[src/rtl/rstring_ctrl.sv]
// Trip-point sequencer for the 8-tap resistor-string mux: code handshake, enable, blanking.
// Optional macro RSTRING_SWEEP_EN adds a `sweep` input that steps through every tap.
module rstring_ctrl #(
    parameter int unsigned SETTLE_CYCLES = 16,
    parameter int unsigned CNT_W         = 5
) (
    input  logic       clk,
    input  logic       rst,
`ifdef RSTRING_SWEEP_EN
    input  logic       sweep,
`endif
    input  logic       en,
    input  logic       upd_valid,
    output logic       upd_ready,
    input  logic [2:0] otrip_in,
    output logic       ena,
    output logic [7:0] otrip_decoded,
    output logic       blank,
    output logic       ready
);

    localparam logic [1:0] StOff    = 2'd0;
    localparam logic [1:0] StSettle = 2'd1;
    localparam logic [1:0] StActive = 2'd2;

    localparam logic [CNT_W-1:0] CntLoad = CNT_W'(SETTLE_CYCLES - 1);

    logic [1:0]       state_q, state_d;
    logic [2:0]       code_q, code_d;
    logic [CNT_W-1:0] cnt_q, cnt_d;
    logic             ena_q, ena_d;
    logic [7:0]       dec_q, dec_d;
    logic             blank_q, blank_d;
    logic             ready_q, ready_d;
    logic             sweep_on;
    logic             xfer;

`ifdef RSTRING_SWEEP_EN
    assign sweep_on = sweep;
`else
    assign sweep_on = 1'b0;
`endif

    function automatic logic [7:0] onehot(input logic [2:0] idx);
        onehot = 8'h01 << idx;
    endfunction

    assign upd_ready = (state_q != StSettle) && !sweep_on;
    assign xfer      = upd_valid && upd_ready;

    always_comb begin
        state_d = state_q;
        code_d  = code_q;
        cnt_d   = cnt_q;
        ena_d   = ena_q;
        dec_d   = dec_q;
        blank_d = blank_q;
        ready_d = ready_q;

        case (state_q)
            StOff: begin
                if (xfer) begin
                    code_d = otrip_in;
                end
                if (en) begin
                    // A code offered on the same edge as enable wins over the stored one.
                    state_d = StSettle;
                    ena_d   = 1'b1;
                    dec_d   = onehot(xfer ? otrip_in : code_q);
                    cnt_d   = CntLoad;
                    blank_d = 1'b1;
                    ready_d = 1'b0;
                end
            end
            StSettle: begin
                if (!en) begin
                    state_d = StOff;
                    ena_d   = 1'b0;
                    dec_d   = 8'h00;
                    blank_d = 1'b1;
                    ready_d = 1'b0;
                    cnt_d   = '0;
                end else if (cnt_q == '0) begin
                    state_d = StActive;
                    blank_d = 1'b0;
                    ready_d = 1'b1;
                end else begin
                    cnt_d = cnt_q - CNT_W'(1);
                end
            end
            StActive: begin
                if (!en) begin
                    if (xfer) begin
                        code_d = otrip_in;
                    end
                    state_d = StOff;
                    ena_d   = 1'b0;
                    dec_d   = 8'h00;
                    blank_d = 1'b1;
                    ready_d = 1'b0;
                    cnt_d   = '0;
                end else if (sweep_on) begin
                    code_d  = code_q + 3'd1;
                    dec_d   = onehot(code_q + 3'd1);
                    state_d = StSettle;
                    cnt_d   = CntLoad;
                    blank_d = 1'b1;
                    ready_d = 1'b0;
                end else if (xfer && (otrip_in != code_q)) begin
                    // One-hot to one-hot in a single edge; never passes through all-zero.
                    code_d  = otrip_in;
                    dec_d   = onehot(otrip_in);
                    state_d = StSettle;
                    cnt_d   = CntLoad;
                    blank_d = 1'b1;
                    ready_d = 1'b0;
                end
            end
            default: begin
                state_d = StOff;
                ena_d   = 1'b0;
                dec_d   = 8'h00;
                blank_d = 1'b1;
                ready_d = 1'b0;
                cnt_d   = '0;
            end
        endcase
    end

    always_ff @(posedge clk) begin
        if (rst) begin
            state_q <= StOff;
            code_q  <= 3'd0;
            cnt_q   <= '0;
            ena_q   <= 1'b0;
            dec_q   <= 8'h00;
            blank_q <= 1'b1;
            ready_q <= 1'b0;
        end else begin
            state_q <= state_d;
            code_q  <= code_d;
            cnt_q   <= cnt_d;
            ena_q   <= ena_d;
            dec_q   <= dec_d;
            blank_q <= blank_d;
            ready_q <= ready_d;
        end
    end

    assign ena           = ena_q;
    assign otrip_decoded = dec_q;
    assign blank         = blank_q;
    assign ready         = ready_q;

endmodule

[config.mk]
export PLATFORM = asap7
export DESIGN_NAME = rstring_ctrl
export DESIGN_NICKNAME = d
export VERILOG_FILES = /design/src/rtl/rstring_ctrl.sv
export SDC_FILE = /design/constraint.sdc
export NUM_CORES = 1
export LEC_CHECK = 0
export BUFFER_PORTS_ARGS = -buffer_cell BUFx2_ASAP7_75t_R
export CELL_PAD_IN_SITES_DETAIL_PLACEMENT = 0
export CELL_PAD_IN_SITES_GLOBAL_PLACEMENT = 1
export CORE_MARGIN = 1.2
export CORE_UTILIZATION = 40
export CORNER = TC
export DETAILED_ROUTE_END_ITERATION = 12
export GPL_ROUTABILITY_DRIVEN = 0
export PLACE_DENSITY_LB_ADDON = 0.1
export SETUP_SLACK_MARGIN = 50.0
export SLEW_MARGIN = 20
export SYNTH_ARGS = -nofsm -noshare
export SYNTH_HDL_FRONTEND = slang
export SYNTH_SLANG_ARGS = --single-unit
[constraint.sdc]
# times in ps, capacitances in fF
create_clock -name clk -period 580 [get_ports clk]
set_input_delay 58 -clock clk [delete_from_list [all_inputs] [get_ports clk]]
set_output_delay 58 -clock clk [all_outputs]
set_load 10 [all_outputs]
==> results of run 1 <==
-- kinds of logic (layout without fill, tap and decap cells) --
group / Yosys count / after routing
xor+xnor: 3 / 3
simple gates: 45 / 45
compound gates: 53 / 53
flops: 20 / 20
buf+inv: 31 / 44
-- final timing paths --
path / from / to
setup / recovery: state_q[0] / otrip_decoded[1]
hold / removal: rst / code_q[0]
setup reg to reg: state_q[0] / otrip_decoded[1]
hold reg to reg: blank / blank
-- cells in the final DEF (no fill, tap or decap), drive strengths merged, types with 4 or more instances in the layout --
cell,instances
OA21,4
OAI21,7
AND3,6
BUF,22
AO21,17
OA211,10
AND2,9
NOR2,7
DFFHQN,20
INV,22
NAND2,12
AO32,9
OR3,4
-- Yosys cell counts --
| cell | number |
|---|---|
| NAND3x1 | 1 |
| OA211x2 | 10 |
| AOI221x1 | 3 |
| AO33x2 | 1 |
| NOR3x1 | 1 |
| XNOR2x1 | 1 |
| OAI21x1 | 7 |
| BUFx6f | 1 |
| AND3x1 | 6 |
| AOI21x1 | 1 |
| AO32x1 | 9 |
| DFFHQNx1 | 20 |
| BUFx3 | 3 |
| INVx2 | 1 |
| INVx1 | 21 |
| NOR2x1 | 7 |
| AO221x1 | 1 |
| OR2x2 | 3 |
| OR3x1 | 4 |
| AO21x1 | 17 |
| XOR2x1 | 1 |
| BUFx2 | 3 |
| NAND2x1 | 12 |
| AND2x2 | 9 |
| OA21x2 | 4 |
| BUFx4f | 1 |
| BUFx4 | 1 |
| XOR2x2 | 1 |
| OR4x1 | 2 |
-- per-layer routing --
| layer | part of all wire | vias to the layer above |
|---|---|---|
| M7 | 0 | - |
| M6 | 0 | 0 |
| M5 | 0.018 | 0 |
| M4 | 0.072 | 10 |
| M3 | 0.48 | 63 |
| M2 | 0.43 | 753 |
| M1 | - | 555 |
-- flip-flops by register name, indices dropped and copies added, names as in the netlist --
signal         flops
blank              1
cnt_q              5
code_q             3
ena                1
otrip_decoded      8
ready              1
state_q            1
-- area by class of cell --
cell class              count  area (um2)
inverters                  22       0.977
well taps                  48        1.40
fillers                   246        23.0
repair buffers             18        1.31
multi-input cells         101        10.6
flip-flops and latches     20        5.83
clock buffers               4       0.335
-- power breakdown --
part,internal [W],total (W),switching (W)
registers,0.0000452,0.0000481,0.00000299
logic,0.0000135,0.0000356,0.0000220
clock network,0.00000850,0.0000217,0.0000132
total,0.0000672,0.000105,0.0000382
-- per-stage QoR --
stage / setup slack, ps / std cells / util / total power, W
finish: 247 / 213 / 0.471 / 0.000105
global route: 232 / 213 / 0.471 / 0.000109
CTS: 248 / 213 / 0.471 / 0.000106
detailed placement: 250 / 209 / 0.463 / 0.0000857
global placement: 255 / 209 / 0.463 / 0.0000854
floorplan: 311 / 152 / - / 0.0000814
==> summary.txt, run 1 <==
Logic synthesis
  • Syn. warnings: 1
  • Synth Instances: 152
  • Largest family of logic cells by synthesized area: compound AO/OA/AOI/OAI gates
  • Compound-gate portion of the synthesized area: 0.326
  • Yosys top cell by area: DFFHQNx1
  • Library cells used by synthesis: 29
  • XOR/XNOR Fraction of Synth Area: 0.0280
  • Syn_area_per_cell: 0.120 um2
  • Synth Cell Area: 18.2 um2
  • Sequential share of the synthesized area: 0.320
  • Net Count, Synth: approximately 160
  • Simple-Gate Fraction of Synth Area: 0.226
  • Top post-synthesis cells by area: DFFHQNx1, AO21x1, OA211x2
  • #FFs+latches synth: 20
  • Adder-cell share of the synthesized area: 0
  • Synth top area share: 0.320

STA
  • Clock skew: between 4 and 5 ps
  • Max-slew violation count: 0
  • Slew of the pin with the lowest slew margin: roughly 86 ps
  • FMAX: 3.01 GHz
  • Fin Hold WS: about 30 ps
  • Final period utilization: 0.573
  • Rel. slew slack: 0.732
  • Final hold violations: 0
  • Setup violators final: 0
  • Setup TNS after final layout: 0 ps
  • Final Critical Period: 333 ps
  • RSZ-0062 raised after global routing: false

GRT
  • M3 Use GR: 0.0966
  • Busiest grt layer: M2
  • Global-route track usage on M4: 0.0152
  • Remaining global-route overflow: 0
  • Global Route M2 Usage: 0.124
  • Global-route wire length before repair: 583 um
  • Largest net degree at the start of global routing: 14
  • All-Layer GR Usage: 0.0517
  • Vias in the first global route: 1311

Run
  • Max_cap viols: 0

Clocking
  • Reg clk slew, reported paths: roughly 37 ps
  • CTS Sinks: 20
  • CTS tree: done
  • Clk Latency, worst-skew pair: 47 ps
  • CTS buffer count: 3
  • Setup Fix Bufs, Post-CTS: 0
  • Clk buf depth: 2
  • Post_cts resized: 0
  • CTS Hold Bufs: 0
  • Root Buffer: BUFx2
  • H-tree level count: 1

Outcome
  • Status: complete, no violations

Drt
  • Routed via count: roughly 1400
  • Final wirelength: 333 um
  • Routed M3 length: 159 um
  • Vias per cell: 6.48
  • Routed len/inst: 1.56 um
  • Post-DRT Antenna Nets: 0
  • DR pass1 iterations: 4
  • Drt initial violations: 39
  • Remaining DRCs: 0
  • M4 WL post-DR: between 20 and 25 um
  • WL M2: 142 um

Worst setup path
  • Critical path's top delay family: compound AO/OA/AOI/OAI gates
  • Critical Path Sink Type: flip-flop
  • Crit-path max cell delay: 90 ps
  • Crit path top cell by count: OA211x2
  • Flop-to-flop setup slack: 247 ps
  • Crit path cell chain: INVx1 > OR4x1 > OA211x2 > NAND2x1 > OA211x2
  • Critical Path RT: 617 ps
  • WP depth: 5
  • Worst EP arrival: 369 ps
  • Setup CP Type: flip-flop to flip-flop
  • Worst Setup Start Kind: flip-flop
  • Register-to-Register Path Depth: 5
  • Max stage delay cell, worst path: DFFHQNx1
  • Worst path buffer plus inverter count: 1
  • Crit Path Max Fanout: 12

Place
  • PortBufs: 18
  • Post-DP Area: 20.1 um2
  • HPWL Detailed: around 260 um

Layout
  • Final net count: 173
  • Share of layout cells above drive strength 1: 0.309
  • Ant. Diodes: 0
  • Design Area, Final: a little over 20 um2
  • Layout Area Growth over Synthesis: 12.1%

Die
  • Die area: 83.7 um2
  • Core area: 43.4 um2
  • IO Pins: 19
  • Initial core utilization: 0.420
  • Die span in y: between 9 and 10 um
  • Site Rows: 24
  • Die width: 9.15 um

Hold path
  • Min-delay worst type: input port to flip-flop
  • Hold depth: 2

Power and ir drop
  • Power Dens Cells: 5160 mW/mm2
  • VDD IR-drop max: ~1.0 mV
  • Leakage: 15.9 nW
Note: power is estimated with default switching activity, not from simulation.
==> inputs of run 2 (changes only) <==
- clock period: 580 -> 305 ps (I/O delays scaled with it)
==> summary.txt, run 2 (synthesis gave the netlist of run 1 again) <==
Drt
  • M4 WL post-DR: 29 um (+21%)
  • Routed via count: 1407 (+1.9%)
  • Drt initial violations: 16 (-59%)
  • Routed M3 length: 187 um (+18%)
  • DR pass1 iterations: 2 (-2)
  • Remaining DRCs: 0 (unchanged)
  • Routed len/inst: 1.66 um (+6.3%)
  • WL M2: 143 um (+0.70%)
  • Vias per cell: 6.34 (-2.2%)
  • Final wirelength: 369 um (+11%)
  • Post-DRT Antenna Nets: 0 (unchanged)

Place
  • Placement Setup Slack: 39.6 ps (-210 ps)
  • Inst Count DP: 213 (+1.9%)
  • PortBufs: 18 (unchanged)
  • HPWL Detailed: 279 um (+8.6%)
  • Post-DP Area: 20.5 um2 (+1.8%)

GRT
  • All-Layer GR Usage: 0.0571 (+0.00543)
  • Remaining global-route overflow: 0 (unchanged)
  • Global-route wire length before repair: 633 um (+8.6%)
  • Vias in the first global route: 1388 (+5.9%)
  • Largest net degree at the start of global routing: 14 (unchanged)

Worst setup path
  • Setup CP Type: flip-flop to flip-flop
  • Critical Path RT: 343 ps (-273 ps)
  • Worst Setup Start Kind: flip-flop
  • Crit Path Max Fanout: 9 (-3)
  • Crit-path max cell delay: 70 ps (-20 ps)
  • Max stage delay cell, worst path: DFFHQNx1
  • Worst EP arrival: 297 ps (-72 ps)
  • Critical path's top delay family: compound AO/OA/AOI/OAI gates
  • Worst path buffer plus inverter count: 0 (-1)
  • Critical Path Sink Type: flip-flop
  • Crit path top cell by count: OA211x2
  • Crit path cell chain: XNOR2x1 > OR4x1 > OA211x2 > NAND2x1 > OA211x2

STA
  • Final hold violations: 0 (unchanged)
  • RSZ-0062 raised after global routing: true
  • Final period utilization: 0.849 (+0.276)
  • Clock skew: 4.36 ps (+0.181 ps)
  • Setup violators final: 0 (unchanged)
  • Setup TNS after final layout: 0 ps (unchanged)
  • Slew of the pin with the lowest slew margin: 86.7 ps (+0.873 ps)
  • Final Critical Period: 259 ps (-73.6 ps)
  • Setup ws final: 46.0 ps (-201 ps)
  • FMAX: 3.86 GHz (+28%)
  • Max-slew violation count: 0 (unchanged)
  • Rel. slew slack: 0.729 (-0.00273)

Die
  • Die area: 83.7 um2 (unchanged)
  • IO Pins: 19 (unchanged)
  • Site Rows: 24 (unchanged)
  • Core area: 43.4 um2 (unchanged)
  • Initial core utilization: 0.420 (unchanged)
  • Die span in y: 9.15 um (unchanged)
  • Die width: 9.15 um (unchanged)

Outcome
  • Status: complete, no violations

Power and ir drop
  • VDD IR-drop max: 1.52 mV (+45%)
  • Leakage: 17.5 nW (+10%)
  • Power Dens Cells: 9530 mW/mm2 (+85%)

Layout
  • Commonest non-fill, non-tap cell in the layout: BUFx2
  • Design Area, Final: 21.3 um2 (+4.4%)
  • Largest register FFs: 8 (unchanged)
  • Layout Area Growth over Synthesis: 17.0%
  • Ant. Diodes: 0 (unchanged)
  • Area of the multi-input gates: 10.6 um2 (+0.55%)
  • Final net count: 182 (+5.2%)
  • Filler cell count: 238 (-3.3%)
  • Share of layout cells above drive strength 1: 0.356 (+0.0472)
  • Final std cells w/o fill: 222 (+4.2%)
  • Total area of sequential cells: 5.85 um2 (+0.25%)
  • Most frequent cells in the layout: BUFx2, INVx1, DFFHQNx1

Hold path
  • Min-delay worst type: input port to flip-flop

Run
  • Max_cap viols: 0 (unchanged)

Clocking
  • Reg clk slew, reported paths: 39 ps (+2 ps)
  • Clk buf depth: 2 (unchanged)
  • Clk Latency, worst-skew pair: 49 ps (+2 ps)
  • H-tree level count: 1 (unchanged)
  • Root Buffer: BUFx2
  • CTS buffer count: 3 (unchanged)
  • CTS Sinks: 20 (unchanged)
  • CTS tree: done
## run 2: routing by layer
metal,vias up,GRT usage,share of wire
M3,57,0.119,0.51
M4,14,0.0262,0.079
M5,0,0.0148,0.022
M2,763,0.116,0.39
M1,573,-,-
M7,-,0,0
M6,0,0,0
## run 2: cell type report
| class | count | area share |
|---|---|---|
| inverter | 22 | 0.0472 |
| tap | 48 | 0.0656 |
| sequential | 20 | 0.274 |
| clock inverter | 1 | 0.00342 |
| clock buffer | 3 | 0.0103 |
| multi-input combinational | 101 | 0.498 |
| timing repair buffer | 27 | 0.101 |
## run 2: final timing paths
| path | depth (start not counted) | slack (ps) | from | to |
|---|---|---|---|---|
| setup / recovery | 5 | 46 | code_q[2] | otrip_decoded[7] |
| hold / removal | 2 | 2 | rst | code_q[0] |
| hold reg to reg | 1 | 50 | blank | blank |
| setup reg to reg | 5 | 46 | code_q[2] | otrip_decoded[7] |
## run 2: what timing repair did
item                                   4_1_cts  5_1_grt
endpoints found under the hold margin        0        0
hold buffers                                 0        0
setup buffers                                5        0
gates resized for setup                      5        0
setup endpoints to repair                   14       13
gates cloned                                 0        0
## run 2: worst register-to-register path, stage by stage (launching register included)
cell	delay, ps
DFFHQNx1	70
XNOR2x1	29
OR4x1	39
OA211x2	36
NAND2x1	35
OA211x2	39
## run 2: report_power, final
group           total, W  internal (W)  switching (W)
Clock          0.0000391     0.0000116      0.0000274
Combinational  0.0000739     0.0000291      0.0000448
Sequential     0.0000904     0.0000858     0.00000454
## run 2: per-stage QoR
step / utilization / hold WS (ps) / total power, W
6_report: 0.492 / 1.64 / 0.000203
5_1_grt: 0.492 / 1.99 / 0.000210
4_1_cts: 0.492 / 1.58 / 0.000204
3_5_place_dp: 0.471 / 52.1 / 0.000165
3_3_place_gp: 0.471 / 51.4 / 0.000164
2_1_floorplan: - / 35.9 / 0.000155
==> inputs of run 3 (changes only) <==
- clock period: 305 -> 250 ps (I/O delays scaled with it)
==> summary.txt, run 3 (synthesis gave the netlist of run 1 again) <==
Outcome
  • Status: complete, no violations

GRT
  • Global-route wire length before repair: 654 um (+3.3%)
  • Largest net degree at the start of global routing: 14 (unchanged)
  • Vias in the first global route: 1398 (+0.72%)
  • All-Layer GR Usage: 0.0587 (+0.00157)
  • Remaining global-route overflow: 0 (unchanged)

Layout
  • Largest register FFs: 8 (unchanged)
  • Ant. Diodes: 0 (unchanged)
  • Final net count: 204 (+12%)
  • Layout Area Growth over Synthesis: 32.6%
  • Most frequent cells in the layout: BUFx3, INVx1, DFFHQNx1, BUFx2, AO21x1
  • Commonest non-fill, non-tap cell in the layout: BUFx3
  • Share of layout cells above drive strength 1: 0.459 (+0.103)
  • Fin util: 0.557 (+0.0652)
  • Design Area, Final: 24.2 um2 (+13%)

Drt
  • Post-DRT Antenna Nets: 0 (unchanged)
  • Remaining DRCs: 0 (unchanged)
  • DR pass1 iterations: 2 (unchanged)
  • Drt initial violations: 23 (+7)
  • Routed len/inst: 1.59 um (-4.6%)
  • Vias per cell: 6.32 (-0.29%)
  • Final wirelength: 387 um (+4.9%)
  • Routed via count: 1542 (+9.6%)

Clocking
  • CTS buffer count: 3 (unchanged)
  • H-tree level count: 1 (unchanged)
  • Reg clk slew, reported paths: 40 ps (about the same)
  • CTS Sinks: 20 (unchanged)
  • Root Buffer: BUFx2
  • Clk Latency, worst-skew pair: 50 ps (about the same)
  • Clk buf depth: 2 (unchanged)
  • CTS tree: done

Die
  • Die width: 9.15 um (unchanged)
  • Core area: 43.4 um2 (unchanged)
  • Die area: 83.7 um2 (unchanged)
  • Die span in y: 9.15 um (unchanged)
  • Site Rows: 24 (unchanged)
  • Initial core utilization: 0.420 (unchanged)
  • IO Pins: 19 (unchanged)

Power and ir drop
  • Sw Ratio: 0.374 (-0.00324)
  • VDD IR-drop max: 2.34 mV (+53%)
  • Final Power: 0.000263 W (+30%)
  • Comb power frac: 0.405 (+0.042)
  • Power Dens Cells: 10900 mW/mm2 (+14%)
  • Switching Power: 0.0000986 W (+28%)
  • Leakage: 21.9 nW (+25%)
  • Power share of the clock group: 0.182 (-0.010)
  • Pint: 0.000165 W (+30%)
  • Sequential share of power: 0.412 (-0.032)

Worst setup path
  • Worst Setup Start Kind: flip-flop
  • Setup CP Type: flip-flop to flip-flop
  • Critical Path Sink Type: flip-flop
  • Crit path cell chain: BUFx3 > INVx4 > OA21x2 > OR3x1 > NAND2x1 > AO33x2 > OA211x2
  • Flop-to-flop setup slack: 0.8 ps (-45 ps)
  • Crit Path Max Fanout: 5 (-4)
  • Setup crit start: ready
  • FF-to-FF Start: ready
  • Critical Path RT: 289 ps (-55 ps)
  • Worst EP arrival: 288 ps (-10 ps)
  • Max stage delay cell, worst path: DFFHQNx1
  • Crit-path max cell delay: 72 ps (+2 ps)

Hold path
  • Min-delay worst type: input port to flip-flop
  • Hold_sp: rst

STA
  • Final Critical Period: 249 ps (-9.80 ps)
  • Setup violators final: 0 (unchanged)
  • Final period utilization: 0.997 (+0.148)
  • FMAX: 4.01 GHz (+3.9%)
  • Slew of the pin with the lowest slew margin: 94.2 ps (+7.49 ps)
  • Max-slew violation count: 0 (unchanged)
  • Clock skew: 4.31 ps (-0.0503 ps)
  • Final hold violations: 0 (unchanged)
  • Rel. slew slack: 0.706 (-0.0234)
  • Setup ws final: 0.772 ps (-45.2 ps)
  • Fin Hold WS: 10.2 ps (+8.59 ps)
  • RSZ-0062 raised after global routing: true

Place
  • HPWL Detailed: 277 um (-0.79%)
  • PortBufs: 18 (unchanged)
  • Placement Setup Slack: -13.3 ps (-52.9 ps)
  • Post-DP Area: 21.8 um2 (+6.4%)

Run
  • Max_cap viols: 0 (unchanged)
-- run 3: changes by cell type in the layout (fill, tap and decap cells not counted), moves of 2 or more --
cell	delta
BUFx3	+18
AND2x2	-2
AO21x2	+2
NAND2x2	+5
NAND2x1	-4
AO21x1	-2
AND2x4	+2
-- run 3: critical path: cells and delay by family, from the launching register on --
kind / cells / cell delay [ps]
flops: 1 / 72
simple gates: 2 / 42
buf+inv: 2 / 37
compound gates: 3 / 85
-- run 3: layer usage --
| metal | vias to the layer above | wire, um | global-route usage |
|---|---|---|---|
| M7 | - | 0 | 0 |
| M6 | 0 | 0 | 0 |
| M5 | 0 | 8 | 0.0119 |
| M4 | 11 | 24 | 0.0214 |
| M3 | 79 | 183 | 0.109 |
| M2 | 831 | 171 | 0.141 |
| M1 | 621 | - | - |
-- run 3: metrics by stage --
| stage | TNS [ps] | instances |
|---|---|---|
| after floorplan | -13.0 | 152 |
| after global placement | -77.9 | 226 |
| after CTS | 0 | 242 |
| final | 0 | 244 |
| after detailed placement | -115 | 226 |
| after global routing | -79.8 | 244 |
-- run 3: final timing paths --
path | to | depth (start not counted)
max | otrip_decoded[6] | 7
min | code_q[0] | 3
min reg2reg | blank | 1
max reg2reg | otrip_decoded[6] | 7
-- run 3: what timing repair did --
action,CTS,global route
pin swaps,25,13
setup buffers,9,2
endpoints found under the hold margin,3,0
gates resized for setup,19,0
setup endpoints to repair,22,22
cloned,2,0
hold buffers,1,0
-- run 3: layout make-up --
cell class / count / area, um2
fill: 242 / 19.2
multi-input combinational: 103 / 11.4
sequential: 20 / 5.83
timing repair buffer: 47 / 4.18
tap: 48 / 1.40
inverter: 22 / 1.01
clock buffer: 3 / 0.219
clock inverter: 1 / 0.0729
-- run 3: power groups by stage --
stage / logic (W) / clock network (W) / registers [W]
2_1_floorplan: 0.0000758 / 0 / 0.000114
3_3_place_gp: 0.0000934 / 0 / 0.000114
3_5_place_dp: 0.0000945 / 0 / 0.000114
4_1_cts: 0.000106 / 0.0000484 / 0.000109
5_1_grt: 0.000112 / 0.0000519 / 0.000109
6_report: 0.000107 / 0.0000480 / 0.000109
